`src/rtl/snake_step_sequencer.sv`:
```
// Snake game-flow controller: paces steps from frame_tick, moves the head, resolves eat/death one cycle after each step.
// shift_en is registered on the step edge; no backpressure, the body FIFO must accept every strobe.
module snake_step_sequencer #(
   parameter int STEP_DIV = 4,
   parameter int STEP     = 10,
   parameter int MAX_LEN  = 10,
   parameter int X_MIN    = 150,
   parameter int X_MAX    = 800,
   parameter int Y_MIN    = 34,
   parameter int Y_MAX    = 514
) (
   input  logic       clk,
   input  logic       rst,
   input  logic       frame_tick,
   input  logic       start,
   input  logic       up,
   input  logic       down,
   input  logic       left,
   input  logic       right,
   input  logic       body_hit,
   output logic [9:0] head_x,
   output logic [9:0] head_y,
   output logic [1:0] dir,
   output logic       shift_en,
   output logic [3:0] length,
   output logic [9:0] apple_x,
   output logic [9:0] apple_y,
   output logic [7:0] score,
   output logic [1:0] state,
   output logic       game_over
);

   typedef enum logic [1:0] {S_IDLE = 2'b00, S_RUN = 2'b01, S_CHECK = 2'b10, S_DEAD = 2'b11} state_t;

   localparam logic [9:0]  HX0   = 10'd450;
   localparam logic [9:0]  HY0   = 10'd250;
   localparam logic [9:0]  AX0   = 10'd650;
   localparam logic [9:0]  AY0   = 10'd150;
   localparam logic [15:0] LFSR0 = 16'hACE1;

   state_t      st, st_nxt;
   logic [9:0]  head_x_nxt, head_y_nxt, apple_x_nxt, apple_y_nxt;
   logic [1:0]  dir_nxt, pend, pend_nxt;
   logic        shift_nxt;
   logic [3:0]  length_nxt;
   logic [7:0]  score_nxt, cnt, cnt_nxt;
   logic [15:0] lfsr;
   logic        btn_vld;
   logic [1:0]  btn_dir;
   logic [10:0] hx_w, hy_w, hx_step, hy_step;
   logic [9:0]  dx, dy;
   logic        eat;

   assign btn_vld = right | left | up | down;
   assign btn_dir = right ? 2'b00 : left ? 2'b01 : up ? 2'b10 : 2'b11;

   assign hx_w = {1'b0, head_x};
   assign hy_w = {1'b0, head_y};

   // Candidate head for the direction that a step would commit (the pending one).
   always_comb begin
      hx_step = hx_w;
      hy_step = hy_w;
      case (pend)
         2'b00:   hx_step = (hx_w + 11'(STEP) > 11'(X_MAX)) ? 11'(X_MIN) : hx_w + 11'(STEP);
         2'b01:   hx_step = (hx_w < 11'(X_MIN + STEP))      ? 11'(X_MAX) : hx_w - 11'(STEP);
         2'b10:   hy_step = (hy_w < 11'(Y_MIN + STEP))      ? 11'(Y_MAX) : hy_w - 11'(STEP);
         default: hy_step = (hy_w + 11'(STEP) > 11'(Y_MAX)) ? 11'(Y_MIN) : hy_w + 11'(STEP);
      endcase
   end

   assign dx  = (head_x >= apple_x) ? head_x - apple_x : apple_x - head_x;
   assign dy  = (head_y >= apple_y) ? head_y - apple_y : apple_y - head_y;
   assign eat = (dx <= 10'd7) && (dy <= 10'd7);

   always_comb begin
      st_nxt      = st;
      head_x_nxt  = head_x;
      head_y_nxt  = head_y;
      dir_nxt     = dir;
      pend_nxt    = pend;
      shift_nxt   = 1'b0;
      length_nxt  = length;
      score_nxt   = score;
      apple_x_nxt = apple_x;
      apple_y_nxt = apple_y;
      cnt_nxt     = cnt;

      // Reversal is judged against the committed direction, not the pending one.
      if (btn_vld && btn_dir != (dir ^ 2'b01))
         pend_nxt = btn_dir;

      case (st)
         S_IDLE: begin
            cnt_nxt = 8'd0;
            if (start) st_nxt = S_RUN;
         end
         S_RUN: begin
            if (frame_tick) begin
               if (cnt == 8'(STEP_DIV - 1)) begin
                  cnt_nxt    = 8'd0;
                  dir_nxt    = pend;
                  head_x_nxt = hx_step[9:0];
                  head_y_nxt = hy_step[9:0];
                  shift_nxt  = 1'b1;
                  st_nxt     = S_CHECK;
               end else begin
                  cnt_nxt = cnt + 8'd1;
               end
            end
         end
         S_CHECK: begin
            if (frame_tick) cnt_nxt = cnt + 8'd1;
            if (body_hit) begin
               st_nxt = S_DEAD;
            end else begin
               st_nxt = S_RUN;
               if (eat) begin
                  if (length < 4'(MAX_LEN)) length_nxt = length + 4'd1;
                  if (score != 8'hFF)       score_nxt  = score + 8'd1;
                  apple_x_nxt = 10'(X_MIN) + 10'(lfsr[5:0]) * 10'd10;
                  apple_y_nxt = 10'(Y_MIN) + 10'(lfsr[10:6]) * 10'd10;
               end
            end
         end
         default: begin
            if (start) begin
               st_nxt      = S_IDLE;
               head_x_nxt  = HX0;
               head_y_nxt  = HY0;
               dir_nxt     = 2'b00;
               pend_nxt    = 2'b00;
               length_nxt  = 4'd1;
               score_nxt   = 8'd0;
               apple_x_nxt = AX0;
               apple_y_nxt = AY0;
               cnt_nxt     = 8'd0;
            end
         end
      endcase
   end

   always_ff @(posedge clk or posedge rst) begin
      if (rst) begin
         st       <= S_IDLE;
         head_x   <= HX0;
         head_y   <= HY0;
         dir      <= 2'b00;
         pend     <= 2'b00;
         shift_en <= 1'b0;
         length   <= 4'd1;
         score    <= 8'd0;
         apple_x  <= AX0;
         apple_y  <= AY0;
         cnt      <= 8'd0;
         lfsr     <= LFSR0;
      end else begin
         st       <= st_nxt;
         head_x   <= head_x_nxt;
         head_y   <= head_y_nxt;
         dir      <= dir_nxt;
         pend     <= pend_nxt;
         shift_en <= shift_nxt;
         length   <= length_nxt;
         score    <= score_nxt;
         apple_x  <= apple_x_nxt;
         apple_y  <= apple_y_nxt;
         cnt      <= cnt_nxt;
         lfsr     <= {lfsr[14:0], lfsr[15] ^ lfsr[13] ^ lfsr[12] ^ lfsr[10]};
      end
   end

   assign state     = st;
   assign game_over = (st == S_DEAD);

endmodule

```
`config.mk`:
```
export PLATFORM = ihp-sg13g2
export DESIGN_NAME = snake_step_sequencer
export DESIGN_NICKNAME = d
export VERILOG_FILES = /design/src/rtl/snake_step_sequencer.sv
export SDC_FILE = /design/constraint.sdc
export NUM_CORES = 1
export LEC_CHECK = 0
export BUFFER_PORTS_ARGS = -buffer_cell sg13g2_buf_2
export CORE_MARGIN = 35
export CORE_UTILIZATION = 50
export CTS_CLUSTER_DIAMETER = 40
export CTS_CLUSTER_SIZE = 5
export DETAILED_ROUTE_END_ITERATION = 12
export HOLD_SLACK_MARGIN = 0.12
export PLACE_DENSITY = 0.72
export SLEW_MARGIN = 10
export SYNTH_ARGS = -nofsm -noshare
export SYNTH_HDL_FRONTEND = slang
export SYNTH_SLANG_ARGS = --single-unit
```
`constraint.sdc`:
```
create_clock -name clk -period 1.8 [get_ports clk]
set_input_delay 0.09 -clock clk [delete_from_list [all_inputs] [get_ports clk]]
set_output_delay 0.09 -clock clk [all_outputs]
set_load 0.01 [all_outputs]
```
==> results of run 1 <==
[how the worst min path moves through the flow]
stage | from | to | slack, ps | depth (start not counted)
after global placement | lfsr[11]$_DFF_PP1_ | lfsr[12]$_DFF_PP0_ | 210 | 1
after detailed placement | lfsr[11]$_DFF_PP1_ | lfsr[12]$_DFF_PP0_ | 220 | 1
after CTS | down | pend[0]$_DFF_PP0_ | 140 | 5
after floorplan | lfsr[10]$_DFF_PP1_ | lfsr[11]$_DFF_PP1_ | 190 | 0
final | down | pend[0]$_DFF_PP0_ | 190 | 5
after global routing | down | pend[0]$_DFF_PP0_ | 180 | 5
[Yosys cell counts (all sizes together)]
cell type and count:
nor2 107, o21ai 100, buf 97, dfrbpq 78
nand2 70, a21oi 65, inv 60, nor3 35
and2 34, nand3 34, a22oi 28, nand2b 25
nor2b 24, xnor2 23, a221oi 22, mux2 20
a21o 19, nor4 19, nand4 18, or2 16
xor2 13, and4 11, or3 7, and3 6
or4 5, mux4 2, nand3b 1, tielo 1
[timing repair]
action                                  in CTS  in global routing
endpoints found under the setup margin      29                 32
pin swaps                                   44                 32
gates cloned                                 0                  0
setup buffers                               27                 16
hold buffers                                 7                  0
hold endpoints to repair                     8                  0
resized for setup                           37                 12
[layout make-up]
cell class	instances	area (sq um)	area share, %
tie	5	36.3	0.236
clock buffer	17	749	4.87
sequential	78	3840	25.0
inverter	60	328	2.13
multi-input combinational	704	7090	46.0
timing repair buffer	374	3340	21.7
clock inverter	2	10.9	0.0707
[cells by family after synthesis]
| family | count (synthesis) | synth area share, % |
|---|---|---|
| muxes | 22 | 3.65 |
| xor gates and xnor gates | 36 | 4.34 |
| DFF | 78 | 31.7 |
| AOI/OAI and AO/OA | 234 | 19.6 |
| other | 1 | 0.0603 |
| and+or+nand+nor | 412 | 30.4 |
| buffers and inverters | 157 | 10.2 |
[critical path: stages (launching register included)]
cell	delay, ps
dfrbpq_2	200
or2_1	120
o21ai_1	200
or3_1	180
buf_2	90
buf_2	80
nand3_1	100
a22oi_1	130
and4_1	210
nand4_1	120
buf_2	120
nor3_2	100
buf_2	120
buf_2	100
mux2_1	170
[registers in the layout, indices dropped and copies added, names as in the netlist]
register and flops:
apple_x 9, length 4, apple_y 8, score 8
head_y 9, pend 2, dir 2, state 2
shift_en 1, lfsr 16, cnt 8, head_x 9
[through the flow]
| step | power (mW) | instance area [sq um] | instances |
|---|---|---|---|
| after global placement | 6.14 | 13900 | 1171 |
| after detailed placement | 6.19 | 13900 | 1171 |
| after CTS | 8.29 | 15200 | 1224 |
| final | 8.44 | 15400 | 1240 |
| after floorplan | 5.03 | 12200 | 944 |
| after global routing | 8.89 | 15400 | 1240 |
[metal layers]
layer   vias up  wire, microns  GRT usage, %
Metal1     3883              -             -
Metal2     3490          15700          19.5
Metal3      293          12700          11.8
Metal4        8           1660         0.235
Metal5        -             54             0
[power groups by stage]
| stage | registers [mW] | clock network (mW) | logic, mW |
|---|---|---|---|
| finish | 2.79 | 1.89 | 3.76 |
| global route | 2.81 | 1.99 | 4.10 |
| CTS | 2.78 | 1.92 | 3.60 |
| detailed placement | 2.79 | 0 | 3.40 |
| global placement | 2.79 | 0 | 3.35 |
| floorplan | 2.75 | 0 | 2.28 |
==> impl_metrics.yaml, run 1 <==
floorplan:
  dieArea_sq_mm: 0.0507
  num_rows: 40
  start_util_pct: 51.3
  fp.dieH_microns: 225
  die_w_microns: 225
  io_pins: 67
  taps: 0
  design.core.area_sq_mm: 0.0234
outcome:
  outcome: "complete, but fails checks"
  violations: "fanout limit, setup timing"
cts:
  cts_max_level: 4
  cts_tree: "done"
  cts.sinks: 78
  cts_buffers: 17
  cts.clk_slew.worst_paths_ps: 30
  cts-root-buf: "buf_8"
  clk_latency_ps: 300
  clock_path_buffers: 2
power:
  combPwrFrac_pct: 44.5
  clkPwrFrac_pct: 22.4
  internal-power_mw: 5.62
  power_frac_seq_pct: 33.0
  ir_drop_uv: 5580
  power_switching_mw: 2.81
  power.density_mw_per_mm2: 548
  switching_share_pct: 33.3
  power.leakage_nw: 601
setup_path:
  worstReg2RegStart: "apple_y[2]$_DFFE_PP1P_"
  critical_path_class: "register to register"
  required_ps: 1970
  reg2reg_depth: 14
  regToRegSetupSlack_ps: -360
  crit_path_start: "apple_y[2]$_DFFE_PP1P_"
  cp_max_fo: 4
  regToRegEndpoint: "apple_x[7]$_DFFE_PP1P_"
  worst_ep_arrival_time_ps: 2330
  worst_setup_path_end_kind: "register"
  critPathLaunchType: "register"
  endpoint: "apple_x[7]$_DFFE_PP1P_"
layout:
  nFillCells: 1214
  layout_commonest_cell: "buf_1"
  post-route-util_pct: 65.7
  antenna_cells: 0
  nets: 1249
  syn_to_final_growth_pct: 27.9
  layout_common_cells: "buf_1 (252), nor2_1 (103), o21ai_1 (100), buf_2 (95), nand2_1 (69)"
  drive_gt1_share_pct: 13.4
route:
  wire_per_inst_microns: 24.2
  drc: 0
  num_vias: 7674
  drtAntennaViolNets: 0
  drt-initial-drc-count: 457
  routed_via_density: 6.19
  wirelength_microns: 30100
  drtPass1Iterations: 4
sta:
  period_minus_slack_ps: 2160
  slew_violations: 0
  setup_violations: 29
  finalCritPeriodShare_pct: 120
  tns_ps: -8420
  rsz0062_at_grt: "yes"
  hold_ws_ps: 192
  drv_fanout: 1
  finClkSkew_ps: 4.83
  finalHoldViolCount: 0
  tightest_slew_ps: 331
  max_freq_mhz: 463
  layout_setup_ws_ps: -359
  slew_headroom_pct: 86.8
global_route:
  grt_use_total_pct: 7.70
  grt_max_degree: 17
  grt_pass1_vias: 7330
  antenna_found_initial: 0
  grt_remaining_overflow: 0
  grt_pass1_wl_microns: 46800
synthesis:
  yosysTopAreaCellShare_pct: 31.7
  synthTopCellsByArea: "dfrbpq_1 (32%), o21ai_1 (7.5%), nor2_1 (6.5%), a21oi_1 (4.9%), nand2_1 (4.2%)"
  yosysWarnings: 1
  synth_cell_type_count: 36
  syn-cell-area_sq_mm: 0.0120
  avgSynthCellArea_sq_um: 12.8
  synth_seq_cells: 78
  postSynthCellCount: 940
  yosysSeqAreaShare_pct: 31.7
  synth_top_area_cell: "dfrbpq_1"
placed_design:
  post-dp-hpwl_microns: 23500
  portBuffers: 61
  gp_congestion: 0.524
  dp_slack_ps: -295
flow_run:
  cap_violations: 0
worst_hold_path:
  hold_path_class: "input pin to register"
(Power assumes the default switching activity.)
==> run 2, diff against run 1 <==
--- a/config.mk
+++ b/config.mk
@@ -12,7 +12,7 @@
 export CTS_CLUSTER_SIZE = 5
 export DETAILED_ROUTE_END_ITERATION = 12
 export HOLD_SLACK_MARGIN = 0.12
-export PLACE_DENSITY = 0.72
+export PLACE_DENSITY = 0.69
 export SLEW_MARGIN = 10
 export SYNTH_ARGS = -nofsm -noshare
 export SYNTH_HDL_FRONTEND = slang
==> constraint.sdc (replaced) <==
create_clock -name clk -period 2 [get_ports clk]
set_input_delay 0.1 -clock clk [delete_from_list [all_inputs] [get_ports clk]]
set_output_delay 0.1 -clock clk [all_outputs]
set_load 0.01 [all_outputs]
==> run 2 against run 1 <==
  * The flow still finishes with violations (fanout limit, setup timing)
  * Clock skew up 2.3 ps
  * Cell count shrank 3.3%
  * Design area down 3.2%
  * Combinational power down 15%
  * Sequential cell count stayed put
  * Non-clock buffer count is 41 lower
  * Clock power fell by 10%
  * Total power down 12%
  * Maximum frequency is 4.0% higher
  * Die area unchanged
  * Register-to-register slack gained 280 ps
  * Sequential power down 9.7%
  * Critical endpoint is now apple_x[1]$_DFFE_PP1P_
  * Highest routed layer unchanged
==> impl_metrics.yaml, run 2 (synthesis gave the netlist of run 1 again) <==
global_route:
  grt_pass1_vias: 7175
  grt_remaining_overflow: 0
  grt_max_degree: 17
  grt_pass1_wl_microns: 45100
  antenna_found_initial: 0
  grt_use_total_pct: 7.42
sta:
  layout_setup_ws_ps: -76.3
  drv_fanout: 1
  hold_ws_ps: 170
  rsz0062_at_grt: "yes"
  tightest_slew_ps: 334
  slew_headroom_pct: 86.7
  tns_ps: -1230
  max_freq_mhz: 482
  finalCritPeriodShare_pct: 104
  slew_violations: 0
  period_minus_slack_ps: 2080
  finClkSkew_ps: 7.11
  setup_violations: 23
  finalHoldViolCount: 0
worst_hold_path:
  hold_start: "down"
  hold_path_class: "input pin to register"
cts:
  cts.sinks: 78
  clock_path_buffers: 2
  clk_latency_ps: 300
  cts.clk_slew.worst_paths_ps: 30
  cts-root-buf: "buf_8"
  cts_tree: "done"
  cts_max_level: 4
  cts_buffers: 17
setup_path:
  worst_ep_arrival_time_ps: 2260
  cp_top_family: "simple AND/OR/NAND/NOR gates"
  worstReg2RegStart: "head_y[6]$_DFFE_PP1P_"
  worst_setup_path_end_kind: "register"
  cp_max_fo: 5
  crit_chain: "xnor2_1 > or4_1 > or3_1 > a21o_1 > a221oi_1 > xnor2_1 > nand4_1 > buf_2 > nor3_2 > buf_8 > buf_2 > mux2_1"
  crit_slowest_cell: "or4_1"
  crit_path_start: "head_y[6]$_DFFE_PP1P_"
  cpPeakStageDelay_ps: 200
  critical_path_class: "register to register"
  critPathLaunchType: "register"
  path_buf_inv: 3
  required_ps: 2180
power:
  power.density_mw_per_mm2: 498
  power_mw: 7.41
  ir_drop_uv: 18200
  power.leakage_nw: 606
route:
  wirelength_microns: 29600
  routed_via_density: 6.28
  drc: 0
  num_vias: 7534
  drt-metal2-wl_microns: 15300
  drt-initial-drc-count: 525
  drtPass1Iterations: 5
  metal4WireLength_microns: 1700
  wire_per_inst_microns: 24.7
  drtAntennaViolNets: 0
  wl_metal3_microns: 12600
placed_design:
  dpl.cell_count: 1134
  post-dp-hpwl_microns: 22900
  placed_area_sq_mm: 0.0134
  gp_congestion: 0.511
  portBuffers: 61
  dp_slack_ps: -148
layout:
  post-route-util_pct: 63.6
  fin_cells: 1199
  drive_gt1_share_pct: 12.6
  layout_commonest_cell: "buf_1"
  syn_to_final_growth_pct: 23.8
  nets: 1208
  antenna_cells: 0
  layout_common_cells: "buf_1 (230), nor2_1 (105), o21ai_1 (100), buf_2 (85), nand2_1 (69)"
  top_register: "lfsr"
  largest_reg_flops: 16
  fin_area_sq_mm: 0.0149
floorplan:
  fp.dieH_microns: 225
  start_util_pct: 51.3
  dieArea_sq_mm: 0.0507
  die_w_microns: 225
  io_pins: 67
  num_rows: 40
  design.core.area_sq_mm: 0.0234
  taps: 0
outcome:
  outcome: "complete, but fails checks"
  violations: "fanout limit, setup timing"
flow_run:
  cap_violations: 0
==> run 2: changes by cell type in the layout (fill, tap and decap cells not counted), moves of 3 or more <==
cell      change
dfrbpq_2      +3
buf_2        -10
nor2b_1       -3
buf_1        -22
dfrbpq_1      -3
a21oi_2       -4
nor4_1        -3
nor4_2        +3
a21oi_1       +4
nor2b_2       +3
buf_8         -7
==> run 2: tightest hold or removal path, delay by kind of cell <==
family,cells,cell delay [ps]
buffers and inverters,1,50
AO/OA/AOI/OAI,2,150
AND/OR/NAND/NOR,2,130
==> run 2: where the power goes <==
part / switching [mW] / internal [mW] / total, mW
logic: 1.83 / 1.37 / 3.19
registers: 0.134 / 2.38 / 2.52
clock network: 0.505 / 1.20 / 1.70
total: 2.47 / 4.95 / 7.41
==> run 2: layout make-up <==
type	instances	area [sq um]
fillers	1318	8540
repair buffers	333	2830
multi-input cells	704	7100
clock buffers	17	749
tie cells	5	36.3
flip-flops and latches	78	3850
inverters	60	328
clock inverters	2	10.9
==> run 2: metal layers <==
metal   vias up  track usage [%]  share of wire (%)
Metal5        -                0              0.010
Metal4        2           0.0419                5.7
Metal3      303             11.7                 43
Metal2     3420             18.7                 52
Metal1     3809                -                  -
==> run 2: path summary, 6_finish.rpt <==
kind | to | slack [ps] | cells after the start
setup / recovery | apple_x[1]$_DFFE_PP1P_ | -80 | 12
hold / removal | pend[0]$_DFF_PP0_ | 170 | 5
setup reg to reg | apple_x[1]$_DFFE_PP1P_ | -80 | 12
hold reg to reg | lfsr[15]$_DFF_PP1_ | 230 | 1
max in group asynchronous | head_x[4]$_DFFE_PP0P_ | 1230 | 4
min in group asynchronous | length[0]$_DFFE_PP1P_ | 190 | 2
==> run 2: timing repair <==
item	CTS	global route
hold buffers	7	0
pin swaps	23	34
endpoints found under the setup margin	28	29
resized for setup	21	34
setup buffers	23	16
endpoints found under the hold margin	5	0
==> run 3, diff against run 2 <==
--- a/config.mk
+++ b/config.mk
@@ -5,7 +5,8 @@
 export SDC_FILE = /design/constraint.sdc
 export NUM_CORES = 1
 export LEC_CHECK = 0
-export BUFFER_PORTS_ARGS = -buffer_cell sg13g2_buf_2
+export BUFFER_PORTS_ARGS = -buffer_cell sg13g2_buf_4
+export CORE_ASPECT_RATIO = 0.75
 export CORE_MARGIN = 35
 export CORE_UTILIZATION = 50
 export CTS_CLUSTER_DIAMETER = 40
==> run 3 against run 2 <==
  * Largest power group unchanged
  * Register-to-register slack worse by 60 ps
  * Combinational power is 6% higher
  * Clock power rose by 2%
  * Sequential power hardly changed
  * Core utilization increased by 2.7 points
  * Routed wire length up 6.3%
  * Global-route usage increased by 0.47 points
  * The run still ends with fanout limit, setup timing unresolved
  * Maximum frequency shrank 2.9%
  * Cell count is 0.33% lower
  * Critical path depth rose by 3
  * Clock skew decreased by 2.4 ps
==> impl_metrics.yaml, run 3 (synthesis gave the netlist of run 1 again) <==
sta:
  layout_setup_ws_ps: -138
  finalCritPeriodShare_pct: 107
  finClkSkew_ps: 4.71
  slew_headroom_pct: 85.0
  tightest_slew_ps: 375
  drv_fanout: 1
  max_freq_mhz: 468
  setup_violations: 27
  period_minus_slack_ps: 2140
  finalHoldViolCount: 0
  rsz0062_at_grt: "yes"
  slew_violations: 0
  tns_ps: -2730
floorplan:
  start_util_pct: 52.3
  fp.dieH_microns: 204
  num_rows: 34
  die_w_microns: 249
  taps: 0
  io_pins: 67
  dieArea_sq_mm: 0.0509
  design.core.area_sq_mm: 0.0230
layout:
  largest_reg_flops: 16
  syn_to_final_growth_pct: 26.7
  nFillCells: 1218
  top_register: "lfsr"
  layout_commonest_cell: "buf_1"
  post-route-util_pct: 66.3
  drive_gt1_share_pct: 12.7
  layout_common_cells: "buf_1 (220), nor2_1 (106), o21ai_1 (100), nand2_1 (69), dfrbpq_1 (66)"
  nets: 1204
  antenna_cells: 0
placed_design:
  portBuffers: 61
  post-dp-hpwl_microns: 24800
  gp_congestion: 0.511
  dp_slack_ps: -194
global_route:
  grt_remaining_overflow: 0
  grt_max_degree: 17
  grt_use_total_pct: 7.89
  grt_pass1_vias: 7379
  grt_pass1_wl_microns: 47600
  antenna_found_initial: 0
setup_path:
  crit_chain: "buf_1 > nor2b_2 > o21ai_1 > a221oi_1 > buf_1 > buf_2 > a21o_1 > a21oi_2 > xor2_1 > nand4_1 > buf_2 > nor3_2 > buf_8 > buf_1 > mux2_1"
  critical_path_class: "register to register"
  regToRegSetupSlack_ps: -140
  worst_setup_path_end_kind: "register"
  cp_max_fo: 7
  cpPeakStageDelay_ps: 200
  critPathLaunchType: "register"
  worst_ep_arrival_time_ps: 2310
  crit_path_frequent_cell: "buf_1"
  required_ps: 2170
  crit_slowest_cell: "a221oi_1"
route:
  routed_via_density: 6.26
  num_vias: 7475
  drt-initial-drc-count: 410
  wire_per_inst_microns: 26.3
  drc: 0
  drtAntennaViolNets: 0
  wirelength_microns: 31500
  drtPass1Iterations: 5
outcome:
  violations: "fanout limit, setup timing"
  outcome: "complete, but fails checks"
cts:
  cts_buffers: 17
  cts-root-buf: "buf_8"
  cts_max_level: 4
  cts.clk_slew.worst_paths_ps: 30
  clk_latency_ps: 300
  cts_tree: "done"
  cts.sinks: 78
  clock_path_buffers: 2
flow_run:
  cap_violations: 0
power:
  power.leakage_nw: 576
  power.density_mw_per_mm2: 499
  ir_drop_uv: 9120
  power_mw: 7.61
worst_hold_path:
  hold_path_class: "input pin to register"
## run 3: cell types whose count changed in the layout (fill, tap and decap cells not counted), moves of 4 or more
cell,before,now
dfrbpq_2,16,12
buf_4,3,62
buf_2,85,29
dfrbpq_1,62,66
buf_1,230,220
## run 3: final cells by class
class	instances	area [sq um]	share of cell area, %
Sequential cell	78	3840	25.2
Clock buffer	17	749	4.91
Tie cell	5	36.3	0.238
Timing Repair Buffer	329	3170	20.8
Inverter	60	328	2.15
Multi-Input combinational cell	704	7110	46.6
Clock inverter	2	10.9	0.0714
## run 3: where the power goes
group | total [mW] | internal (mW) | switching, mW
clock network | 1.74 | 1.20 | 0.538
logic | 3.37 | 1.45 | 1.92
registers | 2.51 | 2.38 | 0.131
total | 7.61 | 5.02 | 2.59
## run 3: stage by stage
stage               cell area, sq um  hold slack (ps)  cells
global route                   15200              187   1195
detailed placement             13900              219   1137
floorplan                      12100              191    944
CTS                            15100              150   1185
finish                         15200              185   1195
global placement               13900              215   1137
## run 3: worst max-delay path, delay by kind of cell (launching register included)
kind	cells	cell delay, ps
xor+xnor	1	170
mux	1	160
simple gates	3	320
buf+inv	6	650
compound gates	4	520
flops	1	190
## run 3: worst paths after layout
check                                          to                  start  cells after the start
max in group asynchronous   head_x[4]$_DFFE_PP0P_                    rst                      5
setup / recovery           apple_x[9]$_DFFE_PP1P_  head_x[5]$_DFFE_PP0P_                     15
hold reg to reg                lfsr[12]$_DFF_PP0_     lfsr[11]$_DFF_PP1_                      1
hold / removal                  pend[0]$_DFF_PP0_                     up                      5
min in group asynchronous   length[0]$_DFFE_PP1P_                    rst                      3
setup reg to reg           apple_x[9]$_DFFE_PP1P_  head_x[5]$_DFFE_PP0P_                     15
## run 3: timing repair
action,CTS,global route
setup endpoints to repair,29,29
setup buffers,22,11
endpoints found under the hold margin,6,0
resized for setup,22,18
pin swaps,29,26
hold buffers,8,0
## run 3: routing by layer
metal | global-route usage [%] | routed length (microns)
Metal3 | 14.5 | 15400
Metal4 | 0.0671 | 1350
Metal5 | 0 | 75
Metal2 | 17.2 | 14700
